**src/rtl/sseg_pkg.sv**
```systemverilog
// sseg_pkg: segment encodings, BCD limit and sizing helper shared by the
// seven-segment BCD counter and its decoder.
package sseg_pkg;

    // Segment order a,b,c,d,e,f,g,dp on bits 7..0, active-high, dp unused.
    localparam logic [7:0] SEG_0     = 8'hFC;
    localparam logic [7:0] SEG_1     = 8'h60;
    localparam logic [7:0] SEG_2     = 8'hDA;
    localparam logic [7:0] SEG_3     = 8'hF2;
    localparam logic [7:0] SEG_4     = 8'h66;
    localparam logic [7:0] SEG_5     = 8'hB6;
    localparam logic [7:0] SEG_6     = 8'hBE;
    localparam logic [7:0] SEG_7     = 8'hE0;
    localparam logic [7:0] SEG_8     = 8'hFE;
    localparam logic [7:0] SEG_9     = 8'hF6;
    localparam logic [7:0] SEG_BLANK = 8'h00;

    localparam logic [3:0] BCD_MAX = 4'd9;

    // Bits needed to hold values 0..v-1, never less than 1.
    function automatic int clog2(input int v);
        int r;
        for (r = 0; (1 << r) < v; r++) begin
        end
        return (r < 1) ? 1 : r;
    endfunction

endpackage

```
**src/rtl/sseg_decode.sv**
```systemverilog
// sseg_decode: combinational BCD digit to seven-segment pattern.
//   digit in  4  BCD value 0..9
//   seg   out 8  a..g,dp on bits 7..0, active-high; non-BCD input blanks
module sseg_decode
    import sseg_pkg::*;
(
    input  logic [3:0] digit,
    output logic [7:0] seg
);

    always_comb begin
        case (digit)
            4'd0:    seg = SEG_0;
            4'd1:    seg = SEG_1;
            4'd2:    seg = SEG_2;
            4'd3:    seg = SEG_3;
            4'd4:    seg = SEG_4;
            4'd5:    seg = SEG_5;
            4'd6:    seg = SEG_6;
            4'd7:    seg = SEG_7;
            4'd8:    seg = SEG_8;
            4'd9:    seg = SEG_9;
            default: seg = SEG_BLANK;
        endcase
    end

endmodule

```
**src/rtl/bcd_counter_sseg.sv**
```systemverilog
// bcd_counter_sseg: prescaled multi-digit up/down BCD counter with a
// time-multiplexed seven-segment scan driver.
//   clk   in  1            system clock
//   rst   in  1            asynchronous reset, active-high
//   en    in  1            count enable (prescaler and count hold when low)
//   up_dn in  1            1 = up, 0 = down, sampled on count steps
//   clr   in  1            synchronous clear of count, prescaler and wrap
//   count out 4*NUM_DIGITS packed BCD, digit 0 in [3:0]
//   wrap  out 1            one-cycle pulse on 99..9->0 or 0->99..9
//   seg   out 8            a..g,dp on bits 7..0, active-high
//   an    out NUM_DIGITS   one-hot digit select, active-high
// Optional: define SSEG_LZ_BLANK_EN for leading-zero blanking.
module bcd_counter_sseg
    import sseg_pkg::*;
#(
    parameter int NUM_DIGITS = 4,
    parameter int TICK_DIV   = 16777216,
    parameter int SCAN_DIV   = 50000
) (
    input  logic                    clk,
    input  logic                    rst,
    input  logic                    en,
    input  logic                    up_dn,
    input  logic                    clr,
    output logic [4*NUM_DIGITS-1:0] count,
    output logic                    wrap,
    output logic [7:0]              seg,
    output logic [NUM_DIGITS-1:0]   an
);

    localparam int PW = clog2(TICK_DIV);
    localparam int SW = clog2(SCAN_DIV);
    localparam int IW = clog2(NUM_DIGITS);

    logic [PW-1:0]           pre;
    logic [SW-1:0]           scan;
    logic [IW-1:0]           idx;
    logic                    tick;
    logic [4*NUM_DIGITS-1:0] nxt;
    logic [NUM_DIGITS:0]     run;
    logic [3:0]              cd;
    logic [3:0]              cur;
    logic                    blank;
    logic [7:0]              dec;

    assign tick = en && pre == PW'(TICK_DIV - 1);

    // run[i]: every digit below i sits at the roll-over value for the
    // current direction, so digit i steps; run[NUM_DIGITS] means wrap.
    always_comb begin
        run[0] = 1'b1;
        nxt = count;
        cd = '0;
        for (int i = 0; i < NUM_DIGITS; i++) begin
            cd = count[4*i +: 4];
            if (run[i])
                nxt[4*i +: 4] = up_dn ? ((cd == BCD_MAX) ? 4'd0 : cd + 4'd1)
                                      : ((cd == 4'd0) ? BCD_MAX : cd - 4'd1);
            run[i+1] = run[i] && cd == (up_dn ? BCD_MAX : 4'd0);
        end
    end

`ifdef SSEG_LZ_BLANK_EN
    // zh[i]: digit i and all digits above it are zero.
    logic [NUM_DIGITS:0] zh;
    always_comb begin
        zh[NUM_DIGITS] = 1'b1;
        for (int i = NUM_DIGITS - 1; i >= 0; i--)
            zh[i] = zh[i+1] && count[4*i +: 4] == 4'd0;
    end
`endif

    always_comb begin
        cur = '0;
        blank = 1'b0;
        for (int i = 0; i < NUM_DIGITS; i++) begin
            if (IW'(i) == idx) begin
                cur = count[4*i +: 4];
`ifdef SSEG_LZ_BLANK_EN
                blank = (i != 0) && zh[i];
`endif
            end
        end
    end

    sseg_decode u_dec (
        .digit(cur),
        .seg  (dec)
    );

    always_ff @(posedge clk or posedge rst) begin
        if (rst) begin
            count <= '0;
            pre   <= '0;
            wrap  <= 1'b0;
        end else if (clr) begin
            count <= '0;
            pre   <= '0;
            wrap  <= 1'b0;
        end else begin
            wrap <= tick && run[NUM_DIGITS];
            if (en)
                pre <= tick ? '0 : pre + 1'b1;
            if (tick)
                count <= nxt;
        end
    end

    // Scan runs freely; an and seg are registered together so they never
    // disagree about which digit is shown.
    always_ff @(posedge clk or posedge rst) begin
        if (rst) begin
            scan <= '0;
            idx  <= '0;
            an   <= '0;
            seg  <= SEG_BLANK;
        end else begin
            scan <= (scan == SW'(SCAN_DIV - 1)) ? '0 : scan + 1'b1;
            if (scan == SW'(SCAN_DIV - 1))
                idx <= (idx == IW'(NUM_DIGITS - 1)) ? '0 : idx + 1'b1;
            an  <= NUM_DIGITS'(1) << idx;
            seg <= blank ? SEG_BLANK : dec;
        end
    end

endmodule

```
**config.mk**
```make
export PLATFORM = asap7
export DESIGN_NAME = bcd_counter_sseg
export DESIGN_NICKNAME = d
export VERILOG_FILES = /design/src/rtl/sseg_pkg.sv /design/src/rtl/sseg_decode.sv /design/src/rtl/bcd_counter_sseg.sv
export SDC_FILE = /design/constraint.sdc
export NUM_CORES = 1
export LEC_CHECK = 0
export ABC_AREA = 1
export BUFFER_PORTS_ARGS = -buffer_cell BUFx4_ASAP7_75t_R
export CORE_MARGIN = 2.5
export CORE_UTILIZATION = 25
export CORNER = BC
export CTS_CLUSTER_DIAMETER = 20
export DETAILED_ROUTE_END_ITERATION = 6
export GPL_TIMING_DRIVEN = 1
export SYNTH_ARGS = -nofsm -noshare
export SYNTH_HDL_FRONTEND = slang
export SYNTH_SLANG_ARGS = --single-unit
```
**constraint.sdc**
```tcl
# times in ps, capacitances in fF
create_clock -name clk -period 655 [get_ports clk]
set_input_delay 32.75 -clock clk [delete_from_list [all_inputs] [get_ports clk]]
set_output_delay 32.75 -clock clk [all_outputs]
set_load 3 [all_outputs]
```
==> results of run 1 <==
==> worst reg2reg max path: cells and delay by family, from the launching register on <==
| kind | cells | stage delay (ps) |
|---|---|---|
| AND/OR/NAND/NOR | 7 | 112 |
| flip-flops | 1 | 56 |
| AO/OA/AOI/OAI | 2 | 52 |
==> synthesized netlist by cell type, drive strengths merged <==
| cell | n |
|---|---|
| AND2 | 29 |
| AND3 | 26 |
| AND4 | 4 |
| AND5 | 2 |
| AO21 | 33 |
| AO22 | 4 |
| AOI21 | 21 |
| AOI211 | 2 |
| AOI22 | 4 |
| BUF | 14 |
| DFFASRHQN | 70 |
| INV | 82 |
| NAND2 | 52 |
| NAND3 | 6 |
| NOR2 | 64 |
| NOR3 | 7 |
| OA21 | 28 |
| OA211 | 3 |
| OAI21 | 26 |
| OAI22 | 3 |
| OR3 | 1 |
| OR4 | 2 |
| OR5 | 3 |
| TIEHI | 1 |
| TIELO | 1 |
| XOR2 | 15 |
==> sequential cells by signal, indices dropped and copies added, names as in the netlist <==
signal  cells
scan       16
wrap        1
idx         2
pre        24
seg         7
an          4
count      16
==> power groups by stage <==
stage	Combinational, mW	Clock, mW	Sequential (mW)
finish	0.0211	0.102	0.0954
global route	0.0225	0.109	0.0953
CTS	0.0212	0.105	0.0954
detailed placement	0.0211	0	0.0983
global placement	0.0211	0	0.0983
floorplan	0.0192	0	0.0983
==> final cells by class <==
cell class,count,area [µm²]
fill,1221,183
timing repair buffer,32,3.27
tie,71,3.11
sequential,70,26.5
clock inverter,5,0.408
tap,118,3.44
clock buffer,11,1.06
multi-input combinational,335,35.3
inverter,82,3.72
==> routing by layer <==
layer	share of wire [%]	vias up	global-route usage [%]
M7	0	-	0
M6	0	0	0
M5	1.7	0	0.798
M4	7.5	30	1.30
M3	48	153	6.38
M2	43	2441	8.14
M1	-	1746	-
==> worst max-delay path by stage <==
| stage | startpoint | end | cells after the start |
|---|---|---|---|
| 6_report | pre[0]$_DFFE_PP0P_ | count[4]$_DFFE_PP0P_ | 9 |
| 3_3_place_gp | pre[13]$_DFFE_PP0P_ | count[4]$_DFFE_PP0P_ | 9 |
| 5_1_grt | pre[0]$_DFFE_PP0P_ | count[4]$_DFFE_PP0P_ | 9 |
| 2_1_floorplan | pre[13]$_DFFE_PP0P_ | count[4]$_DFFE_PP0P_ | 9 |
| 4_1_cts | pre[0]$_DFFE_PP0P_ | count[4]$_DFFE_PP0P_ | 9 |
| 3_5_place_dp | pre[13]$_DFFE_PP0P_ | count[4]$_DFFE_PP0P_ | 9 |
==> through the flow <==
step	total power, mW	worst slack (ps)	cell area (µm²)	hold WS (ps)	cells
floorplan	0.117	438	69.8	35.0	572
global placement	0.119	428	75.4	36.8	708
detailed placement	0.119	425	75.4	37.7	708
CTS	0.221	421	76.9	10.0	724
global route	0.226	413	76.9	9.88	724
finish	0.218	422	76.9	11.4	724
==> logic make-up (layout without fill, tap and decap cells) <==
| logic type | count (synthesis) | in the layout | share of synthesized area [%] |
|---|---|---|---|
| other cells | 2 | 71 | 0.131 |
| flops | 70 | 70 | 39.7 |
| compound gates | 124 | 124 | 20.2 |
| simple gates | 196 | 196 | 29.1 |
| xor+xnor | 15 | 15 | 3.60 |
| buf+inv | 96 | 130 | 7.29 |
==> run metrics, run 1 <==
DRT antenna net count 0; M4 wire length 95 µm; switch share 35.3%; R2R Path End count[4]$_DFFE_PP0P_; Hold Path Origin clr; r2r worst-path depth 9; PwrDens 2840 nW/µm²; Port Buffers 32; io pins 34; Yosys top cell area share 39.7%; sequential power share 43.7%; FF-to-FF Start pre[0]$_DFFE_PP0P_; Synth cell types 30; vias per cell 6.04; Post-CTS Hold Buffers 0; Crit path max-delay family simple AND/OR/NAND/NOR gates; Rows 59; CP Launch Type flip-flop; TritonCTS Sinks 70; M2 Wirelength 540 µm; Clock Latency Late Sink 48 ps; worst-case hold path end point pre[7]$_DFFE_PP0P_; WL/cell 1.74 µm; WL final 1260 µm; vias in the first global route 3,978; Max Fclk 4290 MHz; Final Skew 3.63 ps; CP most frequent cell NOR2x2; Die H 21.3 µm; 1st-iter DRT viols 101; CTS tree done; global-route wire length before repair 2030 µm; NetSw 77.0 µW; Critical Path End Type flip-flop; critical path class reg -> reg; P&R area growth vs syn 15.0%; routed via count 4,370; Slew headroom 17.2%; combinational fraction of design power 9.6%; Synth Instances 503; fin crit period 233 ps; Slew @ Worst Pin 265 ps; Pins Over Slew Limit 0; sequential share of the synthesized area 39.7%; Post-Syn Area 66.8 µm²; Final Cycle Share 35.6%; Core ar. 260 µm²; leakage 38.9 nW; worst min path class in -> reg; drt first pass iters 4; post-synthesis register bit count 70; post-route setup TNS 0 ps; layout cell share with drive strength beyond 1 24.9%; Int Power 141 µW; largest net degree at the start of global routing 71; commonest non-fill, non-tap cell in the layout INVx1; CTS Buffer Depth 2; Die W 21.3 µm; Hold Path Depth 2; Ant. Diodes 0; Final Util 29.6%; outcome finished clean; reg2reg setup slack 422 ps; Max IR drop VDD 1330 µV; CP max stage cell DFFASRHQNx1; Die ar. 456 µm²; cell taking the most area after synthesis DFFASRHQNx1; cells along the critical path NOR2x2 -> NAND2x2 -> NOR2x2 -> NAND2x2 -> NOR2x2 -> AOI21x1 -> NOR2x2 -> NAND2x1 -> OA21x2; Post-route DRC 0; CP Data Arrival Time 268 ps; Post-DP HPWL 981 µm; worst-path fanout max 8; syn_area_per_cell 0.133 µm²; Clock power frac 46.7%; GRT Total Usage 3.41%; post-CTS setup buffers 0; Ys Warns 2; Worst EP required 690 ps; slowest stage delay, CP 56 ps; CTS Buf Count 9; Hold Fails Final Rpt 0; Max-Cap Viols 0; most frequent cells in the layout 73 x INVx1, 70 x DFFASRHQNx1, 70 x TIEHIx1; M3 routed wirelength 601 µm; Final #Nets 606; PostCTS Resize Cnt 0; final setup violation count 0; unrepaired setup endpoints after global routing no; Synth area leaders DFFASRHQNx1 40%, NOR2x1 6.8%, NAND2x1 5.9%, INVx1 4.8%, OAI21x1 4.5%; CP Buf/Inv Count 0; H-tree depth 3; Clk pin slew, worst setup/hold paths 18 ps; Placer Congestion 0.536; GRT overflow 0; root buf cell BUFx4; Initial Utilization 25.7%
Power figures use the tool's default switching activity.
==> run 2: changes to the inputs <==
--- a/config.mk
+++ b/config.mk
@@ -5,7 +5,7 @@
 export SDC_FILE = /design/constraint.sdc
 export NUM_CORES = 1
 export LEC_CHECK = 0
-export ABC_AREA = 1
+export ABC_AREA = 0
 export BUFFER_PORTS_ARGS = -buffer_cell BUFx4_ASAP7_75t_R
 export CORE_MARGIN = 2.5
 export CORE_UTILIZATION = 25
==> constraint.sdc (replaced) <==
# times in ps, capacitances in fF
create_clock -name clk -period 230 [get_ports clk]
set_input_delay 11.5 -clock clk [delete_from_list [all_inputs] [get_ports clk]]
set_output_delay 11.5 -clock clk [all_outputs]
set_load 3 [all_outputs]
==> run 2 against run 1 <==
Effect of this change: critical endpoint is now pre[16]$_DFFE_PP0P_; clock skew is 0.47 ps lower; total power grew to 3.0 times the previous value; die area is 3.3% lower; worst setup slack worse by 410 ps; sequential power grew to 2.8 times the previous value; largest cell class unchanged; routed wire length is 0.40% higher; critical path depth is 3 lower; register-to-register slack worse by 410 ps; synthesized cell count is 9.1% lower.
==> run metrics, run 2 <==
worst min path class in -> async (was in -> reg); sequential share of the synthesized area 41.5% (was 39.7%); post-CTS setup buffers 0 (unchanged); Port Buffers 32 (unchanged); DRT antenna net count 0 (unchanged); sequential power share 41.3% (was 43.7%); largest net degree at the start of global routing 33 (was 71); GRT Total Usage 3.55% (was 3.41%); Clock power frac 49.4% (was 46.7%); CP Data Arrival Time 255 ps (was 268 ps); io pins 34 (unchanged); 1st-iter DRT viols 103 (was 101); Final WS setup 8.27 ps (was 422 ps); worst-path fanout max 5 (was 8); DP Area 75.8 µm² (was 75.4 µm²); Post-DP HPWL 971 µm (was 981 µm); count leader, synth DFFASRHQNx1 (was INVx1); Final Cycle Share 96.4% (was 35.6%); TritonCTS Sinks 70 (unchanged); WL final 1260 µm (about the same); H-tree depth 3 (unchanged); Core ar. 249 µm² (was 260 µm²); WL/cell 1.77 µm (was 1.74 µm); Final Hold Slack 2.46 ps (was 11.4 ps); Worst EP required 264 ps (was 690 ps); Most flops, register pre (unchanged); Final #Nets 598 (was 606); Max Fclk 4510 MHz (was 4290 MHz); layout cell share with drive strength beyond 1 36.1% (was 24.9%); Most used DFF post-synth DFFASRHQNx1 (unchanged); Final Skew 3.17 ps (was 3.63 ps); Max IR drop VDD 3750 µV (was 1330 µV); Clock Latency Late Sink 48 ps (about the same); routed via count 4,573 (was 4,370); r2r worst-path depth 6 (was 9); Final Util 31.2% (was 29.6%); cell taking the most area after synthesis DFFASRHQNx1 (unchanged); M4 Track Usage GR 1.35% (was 1.30%); global-route wire length before repair 2050 µm (was 2030 µm); Synth cell types 37 (was 30); Pins Over Slew Limit 0 (unchanged); switch share 34.6% (was 35.3%); Post-route DRC 0 (unchanged); fin crit period 222 ps (was 233 ps); Rows 58 (was 59); Slew @ Worst Pin 111 ps (was 265 ps); leakage 46.1 nW (was 38.9 nW); Critical Path End Type flip-flop (unchanged); root buf cell BUFx4 (unchanged); FFs w/ async S/R, synth 100% (unchanged); post-route setup TNS 0 ps (unchanged); PostCTS Resize Cnt 0 (unchanged); Synth area leaders DFFASRHQNx1 41%, AND2x2 4.5%, OR3x1 4.2%, NAND2x1 3.8%, OA211x2 3.5% (was DFFASRHQNx1 40%, NOR2x1 6.8%, NAND2x1 5.9%, INVx1 4.8%, OAI21x1 4.5%); Slew headroom 65.2% (was 17.2%); Hold Fails Final Rpt 0 (unchanged); GRT overflow 0 (unchanged); P&R area growth vs syn 21.7% (was 15.0%); Ant. Diodes 0 (unchanged); GRT busiest layer M2 (unchanged); Placer Congestion 0.517 (was 0.536); CTS tree done (unchanged); PwrDens 8420 nW/µm² (was 2840 nW/µm²); most frequent cells in the layout 70 x DFFASRHQNx1, 70 x TIEHIx1, 49 x BUFx3 (was 73 x INVx1, 70 x DFFASRHQNx1, 70 x TIEHIx1); Die H 21.0 µm (was 21.3 µm); Int Power 429 µW (was 141 µW); M2 GRT Util 8.24% (was 8.14%); Synth Instances 457 (was 503); CP Launch Type flip-flop (unchanged); Initial Utilization 25.6% (was 25.7%); Yosys top cell area share 41.5% (was 39.7%); commonest cells in the synthesized netlist 70 x DFFASRHQNx1, 41 x INVx1, 33 x AND2x2, 31 x OR3x1, 30 x BUFx2 (was 74 x INVx1, 70 x DFFASRHQNx1, 52 x NOR2x1, 45 x NAND2x1, 33 x AO21x1); final setup violation count 0 (unchanged); Top Registers pre x24, count x16, scan x16 (unchanged); syn_area_per_cell 0.140 µm² (was 0.133 µm²); outcome finished clean (unchanged); M3 Usage GRT 6.95% (was 6.38%); Final Cell Area 77.8 µm² (was 76.9 µm²); unrepaired setup endpoints after global routing no (unchanged); Max-Cap Viols 0 (unchanged); Die ar. 441 µm² (was 456 µm²); CTS Buf Count 9 (unchanged); M3 routed wirelength 618 µm (was 601 µm); vias per cell 6.40 (was 6.04); NetSw 227 µW (was 77.0 µW); M4 wire length 92 µm (was 95 µm); drt first pass iters 4 (unchanged); CTS Buffer Depth 2 (unchanged); Die W 21.0 µm (was 21.3 µm); vias in the first global route 4,105 (was 3,978); critical path class reg -> reg (unchanged); Ys Warns 2 (unchanged); Clk pin slew, worst setup/hold paths 19 ps (was 18 ps); post-synthesis register bit count 70 (unchanged); M2 Wirelength 529 µm (was 540 µm); pre-CTS setup slack 7.05 ps (was 425 ps); combinational fraction of design power 9.2% (was 9.6%); Post-Syn Area 63.9 µm² (was 66.8 µm²); max FFs per register 24 (unchanged)
==> run 2: cell count changes in the layout (fill, tap and decap cells not counted), moves of 19 or more <==
cell and change:
BUFx3 +49, INVx1 -33, NOR2x1 -30, OA21x2 -20, OR2x2 +19, OR3x1 +30
==> run 2: final timing paths <==
| path | from | end | slack [ps] |
|---|---|---|---|
| worst max-delay path | pre[9]$_DFFE_PP0P_ | pre[16]$_DFFE_PP0P_ | 8 |
| worst min-delay path | rst | scan[13]$_DFF_PP0_ | 2 |
| worst max register to register | pre[9]$_DFFE_PP0P_ | pre[16]$_DFFE_PP0P_ | 8 |
| worst min register to register | pre[18]$_DFFE_PP0P_ | pre[18]$_DFFE_PP0P_ | 43 |
| max in group asynchronous | rst | pre[17]$_DFFE_PP0P_ | 168 |
| min in group clk | en | pre[0]$_DFFE_PP0P_ | 7 |
==> run 2: power by group through the flow <==
| stage | logic, mW | registers (mW) | clock network [mW] |
|---|---|---|---|
| after floorplan | 0.0472 | 0.280 | 0 |
| after global placement | 0.0586 | 0.279 | 0 |
| after detailed placement | 0.0587 | 0.279 | 0 |
| after CTS | 0.0608 | 0.271 | 0.332 |
| after global routing | 0.0649 | 0.271 | 0.347 |
| final | 0.0606 | 0.271 | 0.324 |
==> run 2: cell families after synthesis <==
group | after synthesis | share of synthesized area, %
AOI/OAI and AO/OA | 89 | 17.4
xor gates and xnor gates | 20 | 5.02
and+or+nand+nor | 202 | 29.2
DFF | 70 | 41.5
other | 2 | 0.137
buffers and inverters | 74 | 6.82
==> run 2: critical path, cell delays in order (launching register included) <==
cell	delay, ps
DFFASRHQNx1	45
OR4x1	31
OR5x1	39
OR5x1	45
BUFx3	20
OAI21x1	8
OA211x2	19
==> run 2: metrics by stage <==
stage	instances	total power, mW
after floorplan	526	0.327
after global placement	693	0.338
after detailed placement	693	0.338
after CTS	714	0.663
after global routing	714	0.682
final	714	0.655
==> run 2: area by class of cell <==
class	instances	area [µm²]
clock buffers	10	1.15
clock inverters	6	0.525
fillers	1190	172
inverters	41	1.81
multi-input cells	311	33.0
flip-flops and latches	70	26.5
well taps	116	3.38
tie cells	71	3.11
repair buffers	89	8.35
==> run 2: timing repair <==
item	in CTS	in global routing
endpoints found under the setup margin	0	6
hold buffers	5	0
hold endpoints to repair	36	0
==> run 2: layer usage <==
layer  vias up  part of all wire (%)
M1        1790                     -
M7           -                     0
M6           0                     0
M2        2561                    42
M3         200                    49
M5           0                   1.7
M4          22                   7.3
